## config.mk

```make
export PLATFORM = asap7
export DESIGN_NAME = vga_timing_pattern_gen
export DESIGN_NICKNAME = d
export VERILOG_FILES = /design/src/rtl/vga_timing_pattern_gen.sv
export SDC_FILE = /design/constraint.sdc
export NUM_CORES = 1
export LEC_CHECK = 0
export BUFFER_PORTS_ARGS = -buffer_cell BUFx2_ASAP7_75t_R
export CAP_MARGIN = 20
export CORE_UTILIZATION = 58
export CORNER = BC
export DETAILED_ROUTE_END_ITERATION = 12
export GPL_ROUTABILITY_DRIVEN = 1
export PLACE_DENSITY = 0.81
export SLEW_MARGIN = 20
export SYNTH_ARGS = -nofsm -noshare
export SYNTH_HDL_FRONTEND = slang
export SYNTH_SLANG_ARGS = --single-unit
```

## constraint.sdc

```tcl
# times in ps, capacitances in fF
create_clock -name clk -period 270 [get_ports clk]
set_input_delay 54 -clock clk [delete_from_list [all_inputs] [get_ports clk]]
set_output_delay 54 -clock clk [all_outputs]
set_load 0.5 [all_outputs]
```

## src/rtl/vga_timing_pattern_gen.sv

```systemverilog
// VGA timing and test-pattern generator with configurable timing, sync
// polarity and colour depth. A pixel-enable divider sets the pixel rate.
// All video outputs are registered and update only on pixel ticks.
module vga_timing_pattern_gen #(
  parameter int H_ACTIVE   = 640,
  parameter int H_FP       = 16,
  parameter int H_SYNC     = 96,
  parameter int H_BP       = 48,
  parameter int V_ACTIVE   = 480,
  parameter int V_FP       = 10,
  parameter int V_SYNC     = 2,
  parameter int V_BP       = 33,
  parameter bit H_POL      = 1'b0,
  parameter bit V_POL      = 1'b0,
  parameter int PX_DIV     = 4,
  parameter int COLOR_W    = 4,
  parameter int CHECK_LOG2 = 5,
  parameter int GRAD_SHIFT = 5
) (
  input  logic                                                clk,
  input  logic                                                i_sclr,
  input  logic [1:0]                                          i_mode,
  input  logic [3*COLOR_W-1:0]                                i_color,
  output logic                                                o_px_en,
  output logic                                                o_hsync,
  output logic                                                o_vsync,
  output logic                                                o_de,
  output logic [$clog2(H_ACTIVE+H_FP+H_SYNC+H_BP)-1:0]        o_x,
  output logic [$clog2(V_ACTIVE+V_FP+V_SYNC+V_BP)-1:0]        o_y,
  output logic                                                o_frame_start,
  output logic [COLOR_W-1:0]                                  o_vga_red,
  output logic [COLOR_W-1:0]                                  o_vga_green,
  output logic [COLOR_W-1:0]                                  o_vga_blue
);

  localparam int H_TOTAL = H_ACTIVE + H_FP + H_SYNC + H_BP;
  localparam int V_TOTAL = V_ACTIVE + V_FP + V_SYNC + V_BP;
  localparam int XW      = $clog2(H_TOTAL);
  localparam int YW      = $clog2(V_TOTAL);
  localparam int DW      = (PX_DIV > 1) ? $clog2(PX_DIV) : 1;
  localparam int BAR_W   = H_ACTIVE / 8;
  localparam int BW      = (BAR_W > 1) ? $clog2(BAR_W) : 1;

  if (H_ACTIVE % 8 != 0) begin : g_bad_h_active
    $error("vga_timing_pattern_gen: H_ACTIVE must be divisible by 8");
  end
  if (PX_DIV < 1) begin : g_bad_px_div
    $error("vga_timing_pattern_gen: PX_DIV must be at least 1");
  end

  typedef enum logic [1:0] {
    MODE_SOLID = 2'd0,
    MODE_BARS  = 2'd1,
    MODE_CHECK = 2'd2,
    MODE_GRAD  = 2'd3
  } mode_e;

  logic [DW-1:0]      div_q, div_d;
  logic [XW-1:0]      h_q, h_d;
  logic [YW-1:0]      v_q, v_d;
  logic [BW-1:0]      sub_q, sub_d;
  logic [2:0]         bar_q, bar_d;
  mode_e              mode_q, mode_eff;
  logic               tick;
  int                 h_i, v_i;

  logic               px_en_q, hs_q, vs_q, de_q, fs_q;
  logic [XW-1:0]      x_q;
  logic [YW-1:0]      y_q;
  logic [COLOR_W-1:0] red_q, green_q, blue_q;

  logic               hs_d, vs_d, de_d, fs_d, chk_d;
  logic [COLOR_W-1:0] red_d, green_d, blue_d, grad_d;

  assign h_i  = int'(h_q);
  assign v_i  = int'(v_q);
  assign tick = (int'(div_q) == PX_DIV - 1);

  // Divider, pixel/line counters and the bar sub-counter pair that tracks h.
  always_comb begin
    div_d = tick ? '0 : div_q + 1'b1;
    h_d   = h_q;
    v_d   = v_q;
    sub_d = sub_q;
    bar_d = bar_q;
    if (tick) begin
      if (h_i == H_TOTAL - 1) begin
        h_d   = '0;
        sub_d = '0;
        bar_d = '0;
        v_d   = (v_i == V_TOTAL - 1) ? '0 : v_q + 1'b1;
      end else begin
        h_d = h_q + 1'b1;
        if (int'(sub_q) == BAR_W - 1) begin
          sub_d = '0;
          bar_d = bar_q + 1'b1;
        end else begin
          sub_d = sub_q + 1'b1;
        end
      end
    end
  end

  // Timing decode and pattern colour for the pixel at the current counters.
  always_comb begin
    fs_d     = (h_q == '0) && (v_q == '0);
    // The frame's first pixel already uses the mode being latched on it.
    mode_eff = fs_d ? mode_e'(i_mode) : mode_q;
    de_d     = (h_i < H_ACTIVE) && (v_i < V_ACTIVE);
    hs_d     = ((h_i >= H_ACTIVE + H_FP) && (h_i < H_ACTIVE + H_FP + H_SYNC)) ? H_POL : ~H_POL;
    vs_d     = ((v_i >= V_ACTIVE + V_FP) && (v_i < V_ACTIVE + V_FP + V_SYNC)) ? V_POL : ~V_POL;
    chk_d    = (((h_i >> CHECK_LOG2) ^ (v_i >> CHECK_LOG2)) & 1) != 0;
    grad_d   = COLOR_W'(h_i >> GRAD_SHIFT);
    red_d    = '0;
    green_d  = '0;
    blue_d   = '0;
    if (de_d) begin
      case (mode_eff)
        MODE_SOLID: begin
          red_d   = i_color[3*COLOR_W-1:2*COLOR_W];
          green_d = i_color[2*COLOR_W-1:COLOR_W];
          blue_d  = i_color[COLOR_W-1:0];
        end
        MODE_BARS: begin
          // Bar order white..black maps to R=~idx[1], G=~idx[2], B=~idx[0].
          red_d   = {COLOR_W{~bar_q[1]}};
          green_d = {COLOR_W{~bar_q[2]}};
          blue_d  = {COLOR_W{~bar_q[0]}};
        end
        MODE_CHECK: begin
          if (chk_d) begin
            red_d   = i_color[3*COLOR_W-1:2*COLOR_W];
            green_d = i_color[2*COLOR_W-1:COLOR_W];
            blue_d  = i_color[COLOR_W-1:0];
          end
        end
        default: begin
          red_d   = grad_d;
          green_d = grad_d;
          blue_d  = grad_d;
        end
      endcase
    end
  end

  // Counter and latched-mode state.
  always_ff @(posedge clk or posedge i_sclr) begin
    if (i_sclr) begin
      div_q  <= '0;
      h_q    <= '0;
      v_q    <= '0;
      sub_q  <= '0;
      bar_q  <= '0;
      mode_q <= MODE_SOLID;
    end else begin
      div_q <= div_d;
      h_q   <= h_d;
      v_q   <= v_d;
      sub_q <= sub_d;
      bar_q <= bar_d;
      if (tick && fs_d) mode_q <= mode_e'(i_mode);
    end
  end

  // Registered video outputs, loaded on tick edges and held in between.
  always_ff @(posedge clk or posedge i_sclr) begin
    if (i_sclr) begin
      px_en_q <= 1'b0;
      hs_q    <= ~H_POL;
      vs_q    <= ~V_POL;
      de_q    <= 1'b0;
      fs_q    <= 1'b0;
      x_q     <= '0;
      y_q     <= '0;
      red_q   <= '0;
      green_q <= '0;
      blue_q  <= '0;
    end else begin
      px_en_q <= tick;
      if (tick) begin
        hs_q    <= hs_d;
        vs_q    <= vs_d;
        de_q    <= de_d;
        fs_q    <= fs_d;
        x_q     <= h_q;
        y_q     <= v_q;
        red_q   <= red_d;
        green_q <= green_d;
        blue_q  <= blue_d;
      end
    end
  end

  assign o_px_en       = px_en_q;
  assign o_hsync       = hs_q;
  assign o_vsync       = vs_q;
  assign o_de          = de_q;
  assign o_frame_start = fs_q;
  assign o_x           = x_q;
  assign o_y           = y_q;
  assign o_vga_red     = red_q;
  assign o_vga_green   = green_q;
  assign o_vga_blue    = blue_q;

endmodule

```

==> results.py, run 1 <==
metrics = {
    "status": {
        "status": "finished, final reports clean",
    },
    "placed_design": {
        "numPortBuffers": 52,
        "routabilityCongestion": 0.589,
        "dpl-instance-area_sq_um": 61.1,
        "dp_cells": 535,
        "post-dp-hpwl_um": 726,
    },
    "detailed_routing": {
        "drt_iter0_markers": 170,
        "drt_first_pass_iters": 4,
        "ant_nets": 0,
        "vias": 3579,
        "vias_per_cell": 6.50,
        "drt-wirelength-per-cell_um": 1.71,
        "routed_wirelength_um": 944,
        "drcViolationCount": 0,
    },
    "synthesis": {
        "syn_avg_cell_area_sq_um": 0.151,
        "synthArstFlopShare": 1.00,
        "syn-cell-area_sq_um": 52.5,
        "synth_cell_types": 33,
        "yosysWarningCount": 1,
        "synth-main-ff-cell": "DFFASRHQNx1",
        "netlist_instances": 348,
        "ys_ff_latch": 71,
        "synth.yosys.seq_area_share": 0.513,
    },
    "die": {
        "die-area_sq_um": 133,
        "start_util": 0.605,
        "rows": 34,
        "die_h_um": 11.5,
        "die_x_um": 11.5,
        "coreArea_sq_um": 86.8,
        "top_level_ports": 53,
    },
    "global_route": {
        "track_usage": 0.0894,
        "grt_first_pass_wirelength_um": 1550,
        "first_global_vias": 3296,
        "gr-total-overflow": 0,
        "grt_max_degree": 34,
    },
    "pwr": {
        "peakVddDrop_mv": 2.63,
        "power-per-cell-area_nw_per_um2": 8990,
        "power_uw": 563,
        "p_leak_uw": 0.0323,
    },
    "timing": {
        "skew_ps": 4.03,
        "layout_min_cycle_time_ps": 249,
        "finalCritPeriodShare": 0.922,
        "finalSetupViolCount": 0,
        "rsz0062_at_grt": "false",
        "worstMarginPinSlew_ps": 121,
        "finalMaxSlewViolations": 0,
        "max_freq_mhz": 4010,
        "fin_tns_setup_ps": 0,
        "finalHoldViolCount": 0,
        "max_slew_margin": 0.623,
    },
    "critical_path": {
        "start_kind": "register",
        "cp_max_fo": 6,
        "cp_data_arrival_time_ps": 283,
        "required_ps": 304,
        "crit_slowest_cell": "DFFASRHQNx1",
        "max_stage_delay_ps": 59,
        "crit_type": "register to register",
        "cp-end-kind": "register",
        "crit_chain": "OR5x1 > OR2x2 > OR4x1 > OR2x2 > OR4x1 > XOR2x2",
    },
    "clock_tree": {
        "cts_tree": "built",
        "cts-root-buf": "BUFx2",
        "cts-buffers-inserted": 9,
        "clk_pin_slew_ps": 25,
        "cts_resized": 0,
        "clkLatencyLatePin_ps": 46,
        "postCtsSetupBuffers": 0,
        "clock-sinks": 71,
        "clockBufferDepth": 2,
        "ctsHoldBuffers": 0,
        "htreeDepth": 3,
    },
    "layout": {
        "fin_nets": 494,
        "diodes": 0,
        "drive_gt1_frac": 0.340,
        "sequential_cell_area_sq_um": 26.9,
        "fillerInstances": 463,
        "fin_util": 0.722,
        "layout.cells.non_filler": 551,
        "area_growth_pct": 19.4,
        "stdcell_area_sq_um": 62.7,
        "multi_input_area_sq_um": 21.1,
    },
    "worst_hold_path": {
        "hp-class": "primary input to register",
    },
    "flow_run": {
        "maxCapViolations": 0,
    },
}
[state kept, by name, indices dropped and copies added, names as in the netlist]
name           cells
o_vsync            1
o_px_en            1
v_q               10
o_vga_green        4
o_vga_red          4
div_q              2
o_x               10
o_de               1
o_hsync            1
sub_q              7
o_y               10
mode_q             2
o_vga_blue         4
bar_q              3
o_frame_start      1
h_q               10
[worst paths after layout]
kind,start,end,slack [ps],cells after the start
max,h_q[3]$_DFFE_PP0P_,v_q[8]$_DFFE_PP0P_,21,6
min,i_color[8],o_vga_red[0]$_DFFE_PP0P_,21,2
max reg2reg,h_q[3]$_DFFE_PP0P_,v_q[8]$_DFFE_PP0P_,21,6
min reg2reg,o_frame_start$_DFFE_PP0P_,o_frame_start$_DFFE_PP0P_,39,1
max in group asynchronous,i_sclr,o_vga_green[2]$_DFFE_PP0P_,179,3
min in group asynchronous,i_sclr,v_q[2]$_DFFE_PP0P_,26,2
[layer usage]
layer	global-route usage	vias to the layer above	wire length, um
M7	0	-	0
M6	0	0	0
M5	0.0346	0	36
M4	0.0257	36	90
M3	0.176	212	471
M2	0.205	1977	347
M1	-	1354	-
[cell usage in the layout, fill, tap and decap left out]
cell and n:
DFFASRHQNx1 71, TIEHIx1 71, BUFx2 63, INVx1 57
OA21x2 32, NAND2x1 28, BUFx3 18, AND3x1 14
AO21x1 12, OR3x1 12, OAI21x1 12, XOR2x2 11
AND2x2 10, AND4x1 9, AO222x2 9, OR4x1 8
AOI21x1 8, OR2x2 7, XNOR2x2 4, NOR2x1 4
OR5x1 3, AOI211x1 3, AO221x1 3, INVx2 2
BUFx8 2, INVx3 2, AND4x2 1, OA211x2 1
NAND3x1 1, AO32x1 1, AND5x1 1, OA22x2 1
AO22x1 1, BUFx12 1
[power breakdown]
part / total (uW) / internal (uW) / switching (uW) / leakage, uW
Sequential: 261 / 257 / 3.40 / 0.00766
Combinational: 50.9 / 21.2 / 29.7 / 0.0235
Clock: 252 / 116 / 136 / 0.00111
[metrics by stage]
stage	hold slack, ps	setup WS [ps]
finish	20.9	20.9
global route	16.3	14.7
CTS	19.8	21.5
detailed placement	38.6	25.3
global placement	38.0	30.4
floorplan	37.1	27.8
[layout make-up]
cell class | instances | area share
sequential | 71 | 0.430
multi-input combinational | 196 | 0.337
timing repair buffer | 70 | 0.0856
tie | 71 | 0.0496
inverter | 59 | 0.0417
tap | 68 | 0.0316
clock buffer | 14 | 0.0221
clock inverter | 2 | 0.00233
[kinds of logic after synthesis]
logic type                count (synthesis)  share of synthesized area
buffers and inverters                    80                     0.0834
and+or+nand+nor                          98                      0.172
AOI/OAI and AO/OA                        83                      0.185
DFF                                      71                      0.513
other                                     1                   0.000834
xor gates and xnor gates                 15                     0.0458
[worst max-delay path: cells and delay by family (launching register included)]
family	cells	cell delay, ps
and+or+nand+nor	5	151
DFF	1	59
xor gates and xnor gates	1	25
[synth_stat cells, drive strengths merged, types with 3 or more instances]
cell / count / share of area
AND2: 10 / 0.017
AND3: 14 / 0.023
AND4: 10 / 0.020
AO21: 12 / 0.020
AO221: 3 / 0.0083
AO222: 9 / 0.030
AOI21: 8 / 0.018
AOI211: 3 / 0.010
BUF: 21 / 0.034
DFFASRHQN: 71 / 0.51
INV: 59 / 0.049
NAND2: 28 / 0.047
NOR2: 4 / 0.0067
OA21: 32 / 0.062
OAI21: 12 / 0.027
OR2: 7 / 0.012
OR3: 12 / 0.020
OR4: 8 / 0.016
OR5: 3 / 0.0067
XNOR2: 4 / 0.012
XOR2: 11 / 0.034
No activity file was read; power rests on OpenSTA's default activity.
==> run 2, diff against run 1 <==
- PLACE_DENSITY: 0.81 -> 0.85
==> results.py, run 2 (synthesis results as in run 1) <==
metrics = {
    "timing": {
        "hold_ws_ps": 15.3,
        "rsz0062_at_grt": "false",
        "fin_tns_setup_ps": 0,
        "finalHoldViolCount": 0,
        "worstMarginPinSlew_ps": 93.5,
        "finalMaxSlewViolations": 0,
        "layout_setup_ws_ps": 21.0,
        "max_slew_margin": 0.708,
        "skew_ps": 4.48,
        "max_freq_mhz": 4020,
        "finalCritPeriodShare": 0.922,
        "layout_min_cycle_time_ps": 249,
        "finalSetupViolCount": 0,
    },
    "clock_tree": {
        "clkLatencyLatePin_ps": 47,
        "clockBufferDepth": 2,
        "htreeDepth": 3,
        "ctsHoldBuffers": 0,
        "clock-sinks": 71,
        "clk_pin_slew_ps": 28,
        "cts_tree": "built",
        "postCtsSetupBuffers": 0,
        "cts-root-buf": "BUFx2",
        "cts_resized": 0,
        "cts-buffers-inserted": 9,
    },
    "detailed_routing": {
        "drt-wirelength-per-cell_um": 1.70,
        "drcViolationCount": 0,
        "ant_nets": 0,
        "routed_wirelength_um": 931,
        "drt_iter0_markers": 92,
        "vias": 3603,
        "drt_first_pass_iters": 4,
        "vias_per_cell": 6.59,
    },
    "die": {
        "rows": 34,
        "coreArea_sq_um": 86.8,
        "die_h_um": 11.5,
        "start_util": 0.605,
        "die-area_sq_um": 133,
        "top_level_ports": 53,
        "die_x_um": 11.5,
    },
    "global_route": {
        "gr-total-overflow": 0,
        "grt_use_m2": 0.210,
        "grtUsagem4": 0.0242,
        "use_m3": 0.176,
        "first_global_vias": 3289,
        "track_usage": 0.0890,
        "grt_max_degree": 51,
        "top_usage_layer": "M2",
        "grt_first_pass_wirelength_um": 1560,
    },
    "critical_path": {
        "cp_max_fo": 6,
        "reg2reg_depth": 6,
        "r2r_end": "v_q[8]$_DFFE_PP0P_",
        "required_ps": 305,
        "cp_data_arrival_time_ps": 284,
        "cp-end-kind": "register",
        "crit_type": "register to register",
        "r2r_slack_ps": 21,
        "start_kind": "register",
        "startpoint": "h_q[0]$_DFFE_PP0P_",
        "endpoint": "v_q[8]$_DFFE_PP0P_",
        "r2r_start": "h_q[0]$_DFFE_PP0P_",
    },
    "worst_hold_path": {
        "hp-class": "primary input to asynchronous set/reset pin",
    },
    "pwr": {
        "power-per-cell-area_nw_per_um2": 8530,
        "p_switching_uw": 179,
        "swShare": 0.338,
        "p_int_uw": 351,
        "p_comb_frac": 0.096,
        "p_leak_uw": 0.0317,
        "power_uw": 530,
        "clkPwrFrac": 0.412,
        "pwr-share-seq": 0.492,
        "peakVddDrop_mv": 2.36,
    },
    "layout": {
        "fin_nets": 491,
        "drive_gt1_frac": 0.334,
        "fillerInstances": 445,
        "diodes": 0,
        "area_growth_pct": 18.5,
        "layout_common_cells": "DFFASRHQNx1 (71), TIEHIx1 (71), BUFx2 (61), INVx1 (57), OA21x2 (32)",
    },
    "placed_design": {
        "numPortBuffers": 52,
        "routabilityCongestion": 0.615,
        "dp_slack_ps": 26.3,
        "post-dp-hpwl_um": 716,
    },
    "flow_run": {
        "maxCapViolations": 0,
    },
    "status": {
        "status": "finished, final reports clean",
    },
}
-- run 2: cell types whose count changed in the layout (fill, tap and decap cells not counted) --
cell    change
BUFx12      -1
BUFx6f      +1
BUFx3       -4
INVx5       +1
INVx3       +1
BUFx8       -1
BUFx2       -2
INVx4       +1
-- run 2: power groups by stage --
| stage | Sequential [uW] | Combinational (uW) | Clock, uW |
|---|---|---|---|
| floorplan | 269 | 36.2 | 0 |
| global placement | 269 | 49.9 | 0 |
| detailed placement | 269 | 50.5 | 0 |
| CTS | 261 | 50.5 | 220 |
| global route | 261 | 54.3 | 231 |
| finish | 261 | 50.9 | 219 |
-- run 2: how the worst min path moves through the flow --
stage / cells after the start / endpoint / slack [ps]
2_1_floorplan: 1 / o_frame_start$_DFFE_PP0P_ / 37
3_3_place_gp: 1 / o_frame_start$_DFFE_PP0P_ / 38
3_5_place_dp: 1 / o_frame_start$_DFFE_PP0P_ / 38
4_1_cts: 2 / o_vga_red[0]$_DFFE_PP0P_ / 19
5_1_grt: 2 / o_vga_blue[2]$_DFFE_PP0P_ / 16
6_report: 2 / o_y[0]$_DFFE_PP0P_ / 15
-- run 2: per-stage QoR --
stage,cell area [sq um],instances,util
floorplan,55.5,418,-
finish,62.2,547,0.716
CTS,62.2,547,0.716
global placement,60.9,532,0.702
detailed placement,60.9,532,0.702
global route,62.2,547,0.716
-- run 2: per-layer routing --
metal / wire length, um / part of all wire / vias up
M7: 0 / 0 / -
M6: 0 / 0 / 0
M5: 27 / 0.029 / 0
M4: 102 / 0.11 / 37
M3: 460 / 0.49 / 254
M2: 341 / 0.37 / 1965
M1: - / - / 1347
-- run 2: layout make-up --
cell class / instances / area, sq um / share of cell area
Sequential cell: 71 / 26.9 / 0.433
Multi-Input combinational cell: 196 / 21.1 / 0.340
Timing Repair Buffer: 67 / 5.16 / 0.0830
Tie cell: 71 / 3.11 / 0.0500
Inverter: 59 / 2.61 / 0.0420
Tap cell: 68 / 1.98 / 0.0319
Clock buffer: 10 / 0.831 / 0.0134
Clock inverter: 5 / 0.408 / 0.00657
-- run 2: critical path: stages (launching register included) --
cell         delay [ps]
DFFASRHQNx1          62
OR5x1                40
OR2x2                23
OR4x1                30
OR2x2                26
OR4x1                29
XOR2x2               25
